This run uses the ASAP7 PDK with modified .lib files. The gates' delay, capacitance and power values were changed, so the results differ from those of the original ASAP7. The other PDK files (.lef, .gds, wire RC) are unchanged.

===== config.mk =====
export PLATFORM = asap7
export DESIGN_NAME = systolic_loader
export DESIGN_NICKNAME = d
export VERILOG_FILES = /design/src/rtl/npu_pkg.sv /design/src/rtl/mat_idx_counter.sv /design/src/rtl/systolic_loader.sv
export SDC_FILE = /design/constraint.sdc
export NUM_CORES = 2
export LEC_CHECK = 0
export BC_NLDM_LIB_FILES = /design/modified/asap7sc7p5t_AO_RVT_FF_nldm_211120.lib /design/modified/asap7sc7p5t_INVBUF_RVT_FF_nldm_220122.lib /design/modified/asap7sc7p5t_OA_RVT_FF_nldm_211120.lib /design/modified/asap7sc7p5t_SIMPLE_RVT_FF_nldm_211120.lib /design/modified/asap7sc7p5t_SEQ_RVT_FF_nldm_220123.lib
export BUFFER_PORTS_ARGS = -buffer_cell BUFx2_ASAP7_75t_R
export CAP_MARGIN = 30
export CORE_UTILIZATION = 34
export CORNER = BC
export DETAILED_ROUTE_END_ITERATION = 6
export PLACE_DENSITY = 0.59
export SLEW_MARGIN = 20
export SYNTH_ARGS = -nofsm -noshare
export SYNTH_HDL_FRONTEND = slang
export SYNTH_HIERARCHICAL = 1
export SYNTH_MINIMUM_KEEP_SIZE = 0
export SYNTH_SLANG_ARGS = --single-unit

===== constraint.sdc =====
# times in ps, capacitances in fF
create_clock -name clk -period 590 [get_ports clk]
set_input_delay 59 -clock clk [delete_from_list [all_inputs] [get_ports clk]]
set_output_delay 59 -clock clk [all_outputs]
set_load 2 [all_outputs]

===== src/rtl/npu_pkg.sv =====
// Shared NPU types and constants for the systolic-array front end.
package npu_pkg;

    localparam int N_DIM  = 10;
    localparam int DATA_W = 16;

    typedef enum logic [1:0] {
        StLoad  = 2'd0,
        StStart = 2'd1,
        StWait  = 2'd2,
        StDone  = 2'd3
    } loader_state_t;

    typedef logic signed [DATA_W-1:0] elem_t;

endpackage


===== src/rtl/mat_idx_counter.sv =====
// Row-major (row, col) index counter for an N x N matrix; clr dominates inc.
module mat_idx_counter #(
    parameter int N    = 10,
    parameter int IdxW = 4
) (
    input  logic            clk,
    input  logic            rst,
    input  logic            inc,
    input  logic            clr,
    output logic [IdxW-1:0] row,
    output logic [IdxW-1:0] col,
    output logic            last
);

    logic [IdxW-1:0] row_q, row_d;
    logic [IdxW-1:0] col_q, col_d;

    always_comb begin
        row_d = row_q;
        col_d = col_q;
        if (clr) begin
            row_d = '0;
            col_d = '0;
        end else if (inc) begin
            if (col_q == IdxW'(N - 1)) begin
                col_d = '0;
                row_d = row_q + 1'b1;
            end else begin
                col_d = col_q + 1'b1;
            end
        end
    end

    always_ff @(posedge clk) begin
        if (rst) begin
            row_q <= '0;
            col_q <= '0;
        end else begin
            row_q <= row_d;
            col_q <= col_d;
        end
    end

    assign row  = row_q;
    assign col  = col_q;
    assign last = (row_q == IdxW'(N - 1)) && (col_q == IdxW'(N - 1));

endmodule


===== src/rtl/systolic_loader.sv =====
// Assembles a serial row-major stream into an N x N matrix, then starts the array and waits.
// Optional LOADER_LAST_CHECK_EN adds in_last framing checks with a sticky err flag.
module systolic_loader #(
    parameter int N      = npu_pkg::N_DIM,
    parameter int DATA_W = npu_pkg::DATA_W
) (
    input  logic                                     clk,
    input  logic                                     rst,
    input  logic                                     in_valid,
    input  logic signed [DATA_W-1:0]                 in_data,
    output logic                                     in_ready,
    output logic signed [N-1:0][N-1:0][DATA_W-1:0]   A_out,
    output logic                                     sa_start,
    input  logic                                     sa_done,
    output logic                                     load_done,
    output logic                                     busy
`ifdef LOADER_LAST_CHECK_EN
    ,
    input  logic                                     in_last,
    output logic                                     err
`endif
);
    import npu_pkg::*;

    localparam int IdxW = (N > 1) ? $clog2(N) : 1;

    localparam logic [1:0] LOAD  = StLoad;
    localparam logic [1:0] START = StStart;
    localparam logic [1:0] WAIT  = StWait;
    localparam logic [1:0] DONE  = StDone;

    logic [1:0] state_q, state_d;
    logic signed [N-1:0][N-1:0][DATA_W-1:0] a_q, a_d;
    logic sa_done_q;
    logic [IdxW-1:0] row, col;
    logic idx_last, accept, final_beat, abort, idx_clr;

    assign accept     = in_valid && (state_q == LOAD);
    assign final_beat = accept && idx_last;

`ifdef LOADER_LAST_CHECK_EN
    logic err_q, err_d;

    // Early in_last restarts framing; a missing one on the final beat is only flagged.
    assign abort = accept && in_last && !idx_last;
    assign err_d = err_q | (accept && (in_last != idx_last));

    always_ff @(posedge clk) begin
        if (rst) err_q <= 1'b0;
        else     err_q <= err_d;
    end

    assign err = err_q;
`else
    assign abort = 1'b0;
`endif

    assign idx_clr = final_beat || abort;

    mat_idx_counter #(
        .N    (N),
        .IdxW (IdxW)
    ) u_idx (
        .clk  (clk),
        .rst  (rst),
        .inc  (accept),
        .clr  (idx_clr),
        .row  (row),
        .col  (col),
        .last (idx_last)
    );

    always_comb begin
        a_d = a_q;
        if (accept) a_d[row][col] = in_data;
    end

    always_comb begin
        state_d = state_q;
        unique case (state_q)
            LOAD:    if (final_beat) state_d = START;
            START:   state_d = WAIT;
            WAIT:    if (sa_done && !sa_done_q) state_d = DONE;
            DONE:    state_d = LOAD;
            default: state_d = LOAD;
        endcase
    end

    always_ff @(posedge clk) begin
        if (rst) begin
            state_q   <= LOAD;
            a_q       <= '0;
            sa_done_q <= 1'b0;
        end else begin
            state_q   <= state_d;
            a_q       <= a_d;
            sa_done_q <= sa_done;
        end
    end

    assign A_out     = a_q;
    assign in_ready  = (state_q == LOAD);
    assign sa_start  = (state_q == START);
    assign load_done = (state_q == DONE);
    assign busy      = (state_q != LOAD);

endmodule

===== asap7_excerpts/config.mk =====
# From asap7/config.mk (excerpt)
# A value set with ?= is a default, which the design's own settings replace.
export DONT_USE_CELLS          = *x1p*_ASAP7* *xp*_ASAP7*
export DONT_USE_CELLS          += SDF* ICG*
export MIN_ROUTING_LAYER       ?= M2
export MIN_CLK_ROUTING_LAYER   ?= M4
export MAX_ROUTING_LAYER       ?= M7

===== asap7_excerpts/tech.lef =====
# From asap7/lef/asap7_tech_1x_201209.lef (excerpt)
LAYER M1
  TYPE ROUTING ;
  DIRECTION VERTICAL ;
  PITCH 0.036 ;
  WIDTH 0.018 ;
END M1
LAYER M2
  TYPE ROUTING ;
  DIRECTION HORIZONTAL ;
  WIDTH 0.018 ;
  PITCH 0.045 0.036 ;
END M2
LAYER M3
  TYPE ROUTING ;
  DIRECTION VERTICAL ;
  PITCH 0.036 ;
  WIDTH 0.018 ;
END M3
LAYER M4
  TYPE ROUTING ;
  DIRECTION HORIZONTAL ;
  PITCH 0.048 ;
  WIDTH 0.024 ;
END M4
LAYER M5
  TYPE ROUTING ;
  DIRECTION VERTICAL ;
  PITCH 0.048 ;
  WIDTH 0.024 ;
END M5
LAYER M6
  TYPE ROUTING ;
  DIRECTION HORIZONTAL ;
  PITCH 0.064 ;
  WIDTH 0.032 ;
END M6
LAYER M7
  TYPE ROUTING ;
  DIRECTION VERTICAL ;
  PITCH 0.064 ;
  WIDTH 0.032 ;
  TYPE ROUTING ;
  DIRECTION VERTICAL ;
END M7
# From asap7/lef/asap7sc7p5t_28_R_1x_220121a.lef (excerpt)
SITE asap7sc7p5t
  CLASS CORE ;
  SIZE 0.054 BY 0.270 ;
END asap7sc7p5t

===== asap7_excerpts/setRC.tcl =====
# From asap7/setRC.tcl (excerpt)
# Resistance in kohm and capacitance in fF, per um of wire. Final timing uses extracted values instead.
set_layer_rc -layer M2 -resistance 4.62311E-02 -capacitance 1.84542E-01
set_layer_rc -layer M3 -resistance 3.63251E-02 -capacitance 1.53955E-01
set_layer_rc -layer M4 -resistance 2.03083E-02 -capacitance 1.89434E-01
set_layer_rc -layer M5 -resistance 1.93005E-02 -capacitance 1.71593E-01
set_layer_rc -layer M6 -resistance 1.18619E-02 -capacitance 1.76146E-01
set_layer_rc -layer M7 -resistance 1.25311E-02 -capacitance 1.47030E-01
set_wire_rc -signal -resistance 3.23151E-02 -capacitance 1.73323E-01
set_wire_rc -clock -resistance 5.13971E-02 -capacitance 1.44549E-01

===== asap7_excerpts/modified/cells.lib =====
/* Modified .lib (not the original ASAP7 values) */
/* An excerpt, not the whole library; the values are the modified ones that the flow read. It holds,
   for a selection of cell families, the type with the most instances after synthesis. It also
   covers part of the worst setup path after layout. Delay tables are given for some arcs of that
   path, cut to the rows and columns near its slews and loads. Of an arc's conditions, only those
   that set its delay on the path are kept. The other tables are samples, cut to their first index
   points. Units and nominal conditions, the same in each file, are given once. Other cells,
   attributes and tables are omitted. */
/* /design/modified/asap7sc7p5t_AO_RVT_FF_nldm_211120.lib (modified) */
library (asap7sc7p5t_AO_RVT_FF_nldm_211120) {
  delay_model : table_lookup;
  capacitive_load_unit (1,ff);
  leakage_power_unit : "1pW";
  time_unit : "1ps";
  voltage_unit : "1V";
  input_threshold_pct_fall : 50;
  input_threshold_pct_rise : 50;
  nom_voltage : 0.77;
  output_threshold_pct_fall : 50;
  output_threshold_pct_rise : 50;
  slew_lower_threshold_pct_fall : 10;
  slew_lower_threshold_pct_rise : 10;
  slew_upper_threshold_pct_fall : 90;
  slew_upper_threshold_pct_rise : 90;
  lu_table_template (delay_template_7x7_x1) {
    variable_1 : input_net_transition;
    variable_2 : total_output_net_capacitance;
  }
  power_lut_template (power_template_7x7_x1) {
    variable_1 : input_transition_time;
    variable_2 : total_output_net_capacitance;
  }
  cell (AOI221x1_ASAP7_75t_R) {
    area : 0.20412;
    leakage_power () {
      value : 60.5899;
    }
    pin (Y) {
      direction : output;
      function : "(!A1 * !B1 * !C) + (!A1 * !B2 * !C) + (!A2 * !B1 * !C) + (!A2 * !B2 * !C)";
      timing () {
        related_pin : "A2";
        timing_sense : negative_unate;
        timing_type : combinational;
        when : "(A1 * !B1 * !B2 * !C)";
        cell_fall (delay_template_7x7_x1) {
          index_1 ("40, 80, 160, 320");
          index_2 ("0.72, 1.44, 2.88");
          values ( \
            "15.8551, 18.8954, 24.5194", \
            "20.0163, 23.6072, 29.7953", \
            "26.1144, 30.4616, 38.0864", \
            "34.7976, 40.2452, 49.8781" \
          );
        }
      }
      internal_power () {
        related_pin : "C";
        when : "(!A1 * !A2 * !B1 * !B2)";
        rise_power (power_template_7x7_x1) {
          index_1 ("5, 10");
          index_2 ("0.72, 1.44, 2.88");
          values ( \
            "0.187654, 0.189941, 0.191919", \
            "0.183069, 0.185434, 0.186538" \
          );
        }
      }
    }
    pin (A1) {
      direction : input;
      capacitance : 1.29763;
    }
    pin (A2) {
      direction : input;
      capacitance : 1.23651;
    }
    pin (B1) {
      direction : input;
      capacitance : 1.30082;
    }
    pin (B2) {
      direction : input;
      capacitance : 1.24647;
    }
    pin (C) {
      direction : input;
      capacitance : 1.26794;
    }
  }
}
/* /design/modified/asap7sc7p5t_INVBUF_RVT_FF_nldm_220122.lib (modified) */
library (asap7sc7p5t_INVBUF_RVT_FF_nldm_211120) {
  lu_table_template (delay_template_7x7_x1) {
    variable_1 : input_net_transition;
    variable_2 : total_output_net_capacitance;
  }
  power_lut_template (power_template_7x7_x1) {
    variable_1 : input_transition_time;
    variable_2 : total_output_net_capacitance;
  }
  cell (BUFx24_ASAP7_75t_R) {
    area : 0.4374;
    pin (Y) {
      direction : output;
      function : "A";
      timing () {
        related_pin : "A";
        timing_sense : positive_unate;
        timing_type : combinational;
        cell_rise (delay_template_7x7_x1) {
          index_1 ("20, 40");
          index_2 ("46.08, 92.16, 184.32");
          values ( \
            "31.2149, 39.6741, 55.783", \
            "36.6236, 45.1292, 61.2471" \
          );
        }
      }
    }
    pin (A) {
      direction : input;
      capacitance : 3.33741;
    }
  }
  cell (BUFx2_ASAP7_75t_R) {
    area : 0.0729;
    leakage_power () {
      value : 140.905;
    }
    pin (Y) {
      direction : output;
      function : "A";
    }
    pin (A) {
      direction : input;
      capacitance : 0.738614;
    }
  }
  cell (INVx1_ASAP7_75t_R) {
    area : 0.04374;
    leakage_power () {
      value : 33.9208;
    }
    pin (Y) {
      direction : output;
      function : "!A";
      internal_power () {
        related_pin : "A";
        rise_power (power_template_7x7_x1) {
          index_1 ("5, 10");
          index_2 ("0.72, 1.44");
          values ( \
            "0.124891, 0.128626", \
            "0.120249, 0.122497" \
          );
        }
      }
    }
    pin (A) {
      direction : input;
      capacitance : 0.793111;
    }
  }
  cell (INVx4_ASAP7_75t_R) {
    area : 0.08748;
    pin (Y) {
      direction : output;
      function : "!A";
      timing () {
        related_pin : "A";
        timing_sense : negative_unate;
        timing_type : combinational;
        cell_rise (delay_template_7x7_x1) {
          index_1 ("40, 80, 160");
          index_2 ("11.52, 23.04, 46.08");
          values ( \
            "25.2943, 36.4661, 55.0101", \
            "33.9243, 48.8474, 71.1715", \
            "46.0285, 65.772, 95.9357" \
          );
        }
      }
    }
    pin (A) {
      direction : input;
      capacitance : 3.00823;
    }
  }
}
/* /design/modified/asap7sc7p5t_OA_RVT_FF_nldm_211120.lib (modified) */
library (asap7sc7p5t_OA_RVT_FF_nldm_211120) {
  lu_table_template (delay_template_7x7_x1) {
    variable_1 : input_net_transition;
    variable_2 : total_output_net_capacitance;
  }
  cell (OA211x2_ASAP7_75t_R) {
    area : 0.11664;
    leakage_power () {
      value : 137.338;
    }
    pin (Y) {
      direction : output;
      function : "(A1 * B * C) + (A2 * B * C)";
      timing () {
        related_pin : "A1";
        timing_sense : positive_unate;
        timing_type : combinational;
        cell_rise (delay_template_7x7_x1) {
          index_1 ("5, 10, 20");
          index_2 ("1.44, 2.88, 5.76");
          values ( \
            "18.1975, 20.9089, 25.3871", \
            "19.532, 22.1534, 26.6532", \
            "22.1014, 24.7865, 29.2693" \
          );
        }
      }
    }
    pin (A1) {
      direction : input;
      capacitance : 0.838807;
    }
    pin (A2) {
      direction : input;
      capacitance : 0.884149;
    }
    pin (B) {
      direction : input;
      capacitance : 0.677376;
    }
    pin (C) {
      direction : input;
      capacitance : 0.693255;
    }
  }
}
/* /design/modified/asap7sc7p5t_SIMPLE_RVT_FF_nldm_211120.lib (modified) */
library (asap7sc7p5t_SIMPLE_RVT_FF_nldm_250407) {
  lu_table_template (delay_template_7x7) {
    variable_1 : input_net_transition;
    variable_2 : total_output_net_capacitance;
  }
  cell (AND4x1_ASAP7_75t_R) {
    area : 0.10206;
    cell_leakage_power : 60.849;
    leakage_power () {
      value : 60.849;
    }
    pin (Y) {
      direction : output;
      function : "(A * B * C * D)";
    }
    pin (A) {
      direction : input;
      capacitance : 0.782532;
    }
    pin (B) {
      direction : input;
      capacitance : 0.730492;
    }
    pin (C) {
      direction : input;
      capacitance : 0.728412;
    }
    pin (D) {
      direction : input;
      capacitance : 0.749767;
    }
  }
  cell (AND4x2_ASAP7_75t_R) {
    area : 0.11664;
    pin (Y) {
      direction : output;
      function : "(A * B * C * D)";
      timing () {
        related_pin : "C";
        timing_sense : positive_unate;
        timing_type : combinational;
        cell_rise (delay_template_7x7) {
          index_1 ("40, 80");
          index_2 ("46.08, 92.16");
          values ( \
            "106.814, 174.989", \
            "112.053, 180.229" \
          );
        }
      }
    }
    pin (A) {
      direction : input;
      capacitance : 0.781649;
    }
    pin (B) {
      direction : input;
      capacitance : 0.730234;
    }
    pin (C) {
      direction : input;
      capacitance : 0.727527;
    }
    pin (D) {
      direction : input;
      capacitance : 0.748627;
    }
  }
  cell (NAND2x1_ASAP7_75t_R) {
    area : 0.08748;
    cell_leakage_power : 72.2926;
    leakage_power () {
      value : 72.2926;
    }
    pin (Y) {
      direction : output;
      function : "(!A) + (!B)";
    }
    pin (A) {
      direction : input;
      capacitance : 1.24083;
    }
    pin (B) {
      direction : input;
      capacitance : 1.24263;
    }
  }
  cell (NAND3x2_ASAP7_75t_R) {
    area : 0.2916;
    pin (Y) {
      direction : output;
      function : "(!A) + (!B) + (!C)";
      timing () {
        related_pin : "B";
        timing_sense : negative_unate;
        timing_type : combinational;
        cell_fall (delay_template_7x7) {
          index_1 ("40, 80");
          index_2 ("23.04, 46.08");
          values ( \
            "29.0247, 47.5851", \
            "34.6665, 54.4422" \
          );
        }
      }
    }
    pin (A) {
      direction : input;
      capacitance : 3.32476;
    }
    pin (B) {
      direction : input;
      capacitance : 3.24408;
    }
    pin (C) {
      direction : input;
      capacitance : 3.00989;
    }
  }
  cell (NOR2x1_ASAP7_75t_R) {
    area : 0.08748;
    cell_leakage_power : 45.8729;
    leakage_power () {
      value : 45.8729;
    }
    pin (Y) {
      direction : output;
      function : "(!A * !B)";
      timing () {
        related_pin : "A";
        timing_sense : negative_unate;
        timing_type : combinational;
        cell_rise (delay_template_7x7) {
          index_1 ("5, 10");
          index_2 ("0.72, 1.44, 2.88");
          values ( \
            "5.69748, 7.28375, 10.3863", \
            "6.72087, 8.35777, 11.4758" \
          );
        }
      }
    }
    pin (A) {
      direction : input;
      capacitance : 1.22017;
    }
    pin (B) {
      direction : input;
      capacitance : 1.23669;
    }
  }
  cell (OR2x2_ASAP7_75t_R) {
    area : 0.08748;
    cell_leakage_power : 98.2551;
    leakage_power () {
      value : 98.2551;
    }
    pin (Y) {
      direction : output;
      function : "(A) + (B)";
      timing () {
        related_pin : "A";
        timing_sense : positive_unate;
        timing_type : combinational;
        cell_rise (delay_template_7x7) {
          index_1 ("5, 10, 20");
          index_2 ("1.44, 2.88, 5.76");
          values ( \
            "17.569, 20.466, 25.5731", \
            "19.4886, 22.3781, 27.4947", \
            "23.1067, 25.9961, 31.0991" \
          );
        }
      }
    }
    pin (A) {
      direction : input;
      capacitance : 0.792284;
    }
    pin (B) {
      direction : input;
      capacitance : 0.789418;
    }
  }
  cell (XNOR2x2_ASAP7_75t_R) {
    area : 0.16038;
    cell_leakage_power : 256.246;
    leakage_power () {
      value : 256.246;
    }
    pin (Y) {
      direction : output;
      function : "(A * B) + (!A * !B)";
      timing () {
        related_pin : "A";
        timing_sense : non_unate;
        timing_type : combinational;
        cell_rise (delay_template_7x7) {
          index_1 ("5, 10, 20");
          index_2 ("1.44, 2.88");
          values ( \
            "13.8927, 15.4118", \
            "14.6668, 16.1895", \
            "16.0216, 17.5425" \
          );
        }
      }
    }
    pin (A) {
      direction : input;
      capacitance : 1.40691;
    }
    pin (B) {
      direction : input;
      capacitance : 1.31864;
    }
  }
}
/* /design/modified/asap7sc7p5t_SEQ_RVT_FF_nldm_220123.lib (modified) */
library (asap7sc7p5t_SEQ_RVT_FF_nldm_220123) {
  lu_table_template (delay_template_7x7) {
    variable_1 : input_net_transition;
    variable_2 : total_output_net_capacitance;
  }
  power_lut_template (passive_power_template_7x1) {
    variable_1 : input_transition_time;
  }
  cell (DFFHQNx1_ASAP7_75t_R) {
    area : 0.2916;
    leakage_power () {
      value : 197.414;
    }
    pin (QN) {
      direction : output;
      function : "IQN";
      timing () {
        related_pin : "CLK";
        timing_sense : non_unate;
        timing_type : rising_edge;
        cell_rise (delay_template_7x7) {
          index_1 ("10, 20");
          index_2 ("2.88, 5.76, 11.52");
          values ( \
            "54.6495, 65.9795, 85.7841", \
            "57.8717, 69.1781, 88.9648" \
          );
        }
      }
    }
    pin (CLK) {
      direction : input;
      capacitance : 0.652512;
      internal_power () {
        when : "(!D * !QN)";
        fall_power (passive_power_template_7x1) {
          index_1 ("5, 10, 20");
          values ( \
            "0.540154, 0.535794, 0.531913" \
          );
        }
      }
    }
    pin (D) {
      direction : input;
      capacitance : 0.776687;
    }
    ff (IQN,IQNN) {
      clocked_on : "CLK";
      next_state : "!D";
    }
  }
}

# results with the modified .lib
# Cells and area after synthesis, for the excerpt's cell types
[synth_cells_by_type]
columns = ["lib_cell", "n", "area_um2"]
rows = [
  ["INVx1", 1614, 70.596],
  ["DFFHQNx1", 1611, 469.768],
  ["AOI221x1", 1280, 261.274],
  ["BUFx2", 369, 26.900],
  ["OA211x2", 321, 37.441],
  ["NAND2x1", 97, 8.486],
  ["NOR2x1", 75, 6.561],
  ["OR2x2", 24, 2.100],
  ["AND4x1", 14, 1.429],
  ["AND4x2", 2, 0.233],
  ["NAND3x2", 1, 0.292],
  ["XNOR2x2", 1, 0.160],
  ["INVx4", 1, 0.087],
  ["types not in the excerpt (26)", 666, 72.331],
  ["all cells", 6076, 957.658],
]

# Worst setup path after layout, arc by arc
# Extracted parasitics: loads include the wires, and delays are computed at the effective capacitance, not at the whole load.
[layout_path_start]
path_kind = "reg2reg"
launch_clk_at_ps = 96.5
[layout_arcs]
columns = ["lib_cell", "pins", "edges", "wire_delay_in_ps", "in_slew_ps", "fanout", "load_fF", "cell_delay_ps"]
rows = [
  ["DFFHQNx1", "CLK->QN", "rise->rise", 0.0, 17.5, 6, 9.11, 79.3],
  ["NAND3x2", "B->Y", "rise->fall", 1.4, 78.9, 15, 23.45, 23.6],
  ["INVx4", "A->Y", "fall->rise", 22.6, 91.2, 17, 17.38, 43.0],
  ["AND4x2", "C->Y", "rise->rise", 0.9, 58.4, 24, 52.07, 108.1],
  ["BUFx6f", "A->Y", "rise->rise", 14.1, 201.7, 8, 15.87, 39.4],
  ["BUFx24", "A->Y", "rise->rise", 5.8, 32.1, 40, 60.15, 28.5],
  ["AOI221x1", "A2->Y", "rise->fall", 45.0, 142.8, 1, 1.06, 26.8],
]
[layout_capture]
arrival_time_ps = 535.1
required_time_ps = 669.7
slack_ps = 134.6

# results with the modified .lib
==> results.yml <==
clock_tree:
  max-clock-path-buffers: 3
  clock_latency_ps: 96
  post_cts_repair_setup_buffers: 0
  clk_pin_slew_worst_paths_ps: 23
  num_cts_buffers: 76
  cts_tree: "built"
  htree_levels: 3
  cts.sinks: 1611
  cts.root.buffer_cell: "BUFx16f_ASAP7_75t_R"
critical_path:
  cp_data_arrival_time_ps: 535
  timing.critical_path.from_type: "flop"
  largest_incremental_delay_on_the_critical_path_ps: 108
  criticalPathCategory: "reg -> reg"
  number_of_buffer_and_inverter_instances_along_the_worst_setup_path: 3
  cp.required_ps: 670
  critical_path.slowest_cell: "AND4x2_ASAP7_75t_R"
  worst_setup_end_kind: "flop"
  critical-path-top-delay-family: "simple AND/OR/NAND/NOR gates"
  timing.critical_path.cells: "NAND3x2 > INVx4 > AND4x2 > BUFx6f > BUFx24 > AOI221x1"
  cp_max_fo: 40
final_layout:
  design.final.nets: 7345
  area_overhead_vs_synth_pct: 14.67
  n_antenna_cell: 0
  drive_gt1_share_pct: 32.09
  stdcell_count: 7970
timing:
  fmax_mhz: 2196
  worstMarginPinSlew_ps: 396.3
  final.min_clock_period_ps: 455.4
  timing_max_transition_violations_final: 68
  tns_ps: 0
  fin_worst_skew_ps: 13.48
  max_slew_margin_pct: -23.85
  min_period_over_period_pct: 77.18
  setup_repair_after_global_routing_missed_its_margin: "no"
  timing.final.setup_violations: 0
  finalHoldViolCount: 0
routing:
  drt.antenna.violating_nets: 0
  detailroute.via_count: 70981
  postRouteWirelength_um: 37040
  viasPerCell: 8.906
  first_iter_violations: 1453
  post_detailed_route_wirelength_per_cell_um: 4.647
  detail_route.drc_violations: 0
  first_pass_iters: 6
synthesis:
  synth_flop_cell: "DFFHQNx1_ASAP7_75t_R"
  synthesis.yosys.warnings: 33
  synth_cell_types: 39
  avgSynthCellArea_um2: 0.1576
  synth-async-reset-ratio_pct: 0
  synth.ff_latch_count: 1611
  synth.cell_area_um2: 957.7
  synth_fp_nets: 6096
  synthesis.instances: 6076
  yosysSeqAreaShare_pct: 49.05
pwr:
  leakagePower_nw: 806.6
  report.power.total_mw: 6.429
  power.density_cell_area_mw_per_mm2: 5854
  vdd.ir_drop.worst_mv: 2.934
placed_design:
  place.gp.congestion: 0.6039
  placed_cells_incl_taps: 7824
  place.detailed.hpwl_um: 26820
  buffer_ports.inserted: 1623
global_routing:
  overall_global_routing_resource_usage_pct: 13.85
  number_of_global_route_vias_before_repair: 60123
  grt_start_max_net_pins: 155
  grt.overflow.total: 0
  first_pass_grt_wire_length_um: 48590
die:
  dieHeight_um: 55.07
  boundaryPins: 1624
  initial_util_pct: 34.13
  die_w_um: 55.07
  rows: 196
  floorplan.core_area_mm2: 0.002806
  dieArea_mm2: 0.003033
status:
  failed_checks: "max-slew violations"
  run_status: "finished, violations left"
job:
  cap_viol_max_count: 0
min_path:
  hold_path.class: "in -> reg"
-- cell usage after synthesis (all sizes together) (2+ instances only) --
master	n	area share, %
INV	1623	7.4
DFFHQN	1611	49
AOI221	1280	27
BUF	600	5.8
OA211	321	3.9
AO21	292	2.7
NOR2	135	1.6
NAND2	115	1.2
OR2	24	0.22
AND4	16	0.17
OR4	15	0.16
AND3	11	0.10
AND2	8	0.073
OR3	7	0.069
AND5	5	0.12
OR5	5	0.061
AO32	2	0.024
OAI21	2	0.024
-- logic make-up (layout without fill, tap and decap cells) --
group           after synthesis  after routing  synth area share (%)
buf+inv                    2223           3527                 13.23
compound gates             1899           1899                 33.93
flops                      1611           1611                 49.05
simple gates                342            342                 3.764
xor+xnor                      1              1               0.01675
-- tightest hold or removal path, stage by stage --
cell and delay [ps]:
BUFx2_ASAP7_75t_R 13, BUFx8_ASAP7_75t_R 24, AOI221x1_ASAP7_75t_R 19
-- cell type report --
cell class | instances | area (µm²)
flip-flops and latches | 1611 | 469.8
clock buffers | 119 | 39.23
inverters | 1623 | 71.25
repair buffers | 1771 | 136.6
multi-input cells | 2242 | 361.5
well taps | 590 | 17.20
clock inverters | 14 | 2.624
fillers | 12869 | 1708
-- state kept, by name, summed over array words and instances (netlist names) --
register   cells
A_out       1600
sa_done_q      1
state_q        2
u_idx/col      4
u_idx/row      4
-- routing by layer --
layer  vias to the layer above  part of all wire (%)  track usage, %  wire length, µm
M7                           -                     0               0                0
M6                           0                     0               0                0
M5                           2                   3.6           2.889             1346
M4                        1106                    12           5.525             4616
M3                        5810                    47           27.40            17390
M2                       40613                    37           32.00            13680
M1                       23450                     -               -                -
-- path summary, 6_finish.rpt --
| path | start | to | slack, ps | depth (start not counted) |
|---|---|---|---|---|
| worst max-delay path | state_q[0]$_SDFFE_PP0P_ | A_out[653]$_SDFFE_PP0P_ | 135 | 6 |
| worst min-delay path | rst | A_out[1225]$_SDFFE_PP0P_ | 34 | 3 |
| worst max register to register | state_q[0]$_SDFFE_PP0P_ | A_out[653]$_SDFFE_PP0P_ | 135 | 6 |
| worst min register to register | A_out[605]$_SDFFE_PP0P_ | A_out[605]$_SDFFE_PP0P_ | 47 | 1 |
-- per-stage QoR --
stage / cell area (µm²) / hold WS (ps) / setup slack [ps] / util, %
final: 1098 / 33.65 / 134.6 / 39.13
after global routing: 1098 / 22.90 / 120.9 / 39.13
after CTS: 1097 / 2.919 / 136.9 / 39.09
after detailed placement: 1054 / 47.16 / 154.3 / 37.57
after global placement: 1051 / 47.29 / 164.1 / 37.47
after floorplan: 957.7 / 46.10 / 297.6 / -
-- what timing repair did --
item                       CTS  global route
setup endpoints to repair    0             0
hold buffers                10             0
gates resized for setup      0             0
hold endpoints to repair     3             0
-- cell usage in the layout, fill, tap and decap left out, types with 30 or more instances in the layout --
cell type	netlist	routed
OA211x2_ASAP7_75t_R	321	321
BUFx24_ASAP7_75t_R	0	79
NAND2x1_ASAP7_75t_R	97	97
AO21x1_ASAP7_75t_R	292	292
BUFx6f_ASAP7_75t_R	9	30
INVx1_ASAP7_75t_R	1614	1613
NOR2x1_ASAP7_75t_R	75	74
BUFx3_ASAP7_75t_R	144	97
NOR2x2_ASAP7_75t_R	60	61
AOI221x1_ASAP7_75t_R	1280	1280
BUFx2_ASAP7_75t_R	369	1641
DFFHQNx1_ASAP7_75t_R	1611	1611
-- power breakdown --
group	internal, mW	switching, mW	total (mW)
registers	3.04	0.00948	3.05
logic	0.0359	0.278	0.314
clock network	1.26	1.81	3.07
total	4.33	2.10	6.43
(Power assumes the default switching activity.)
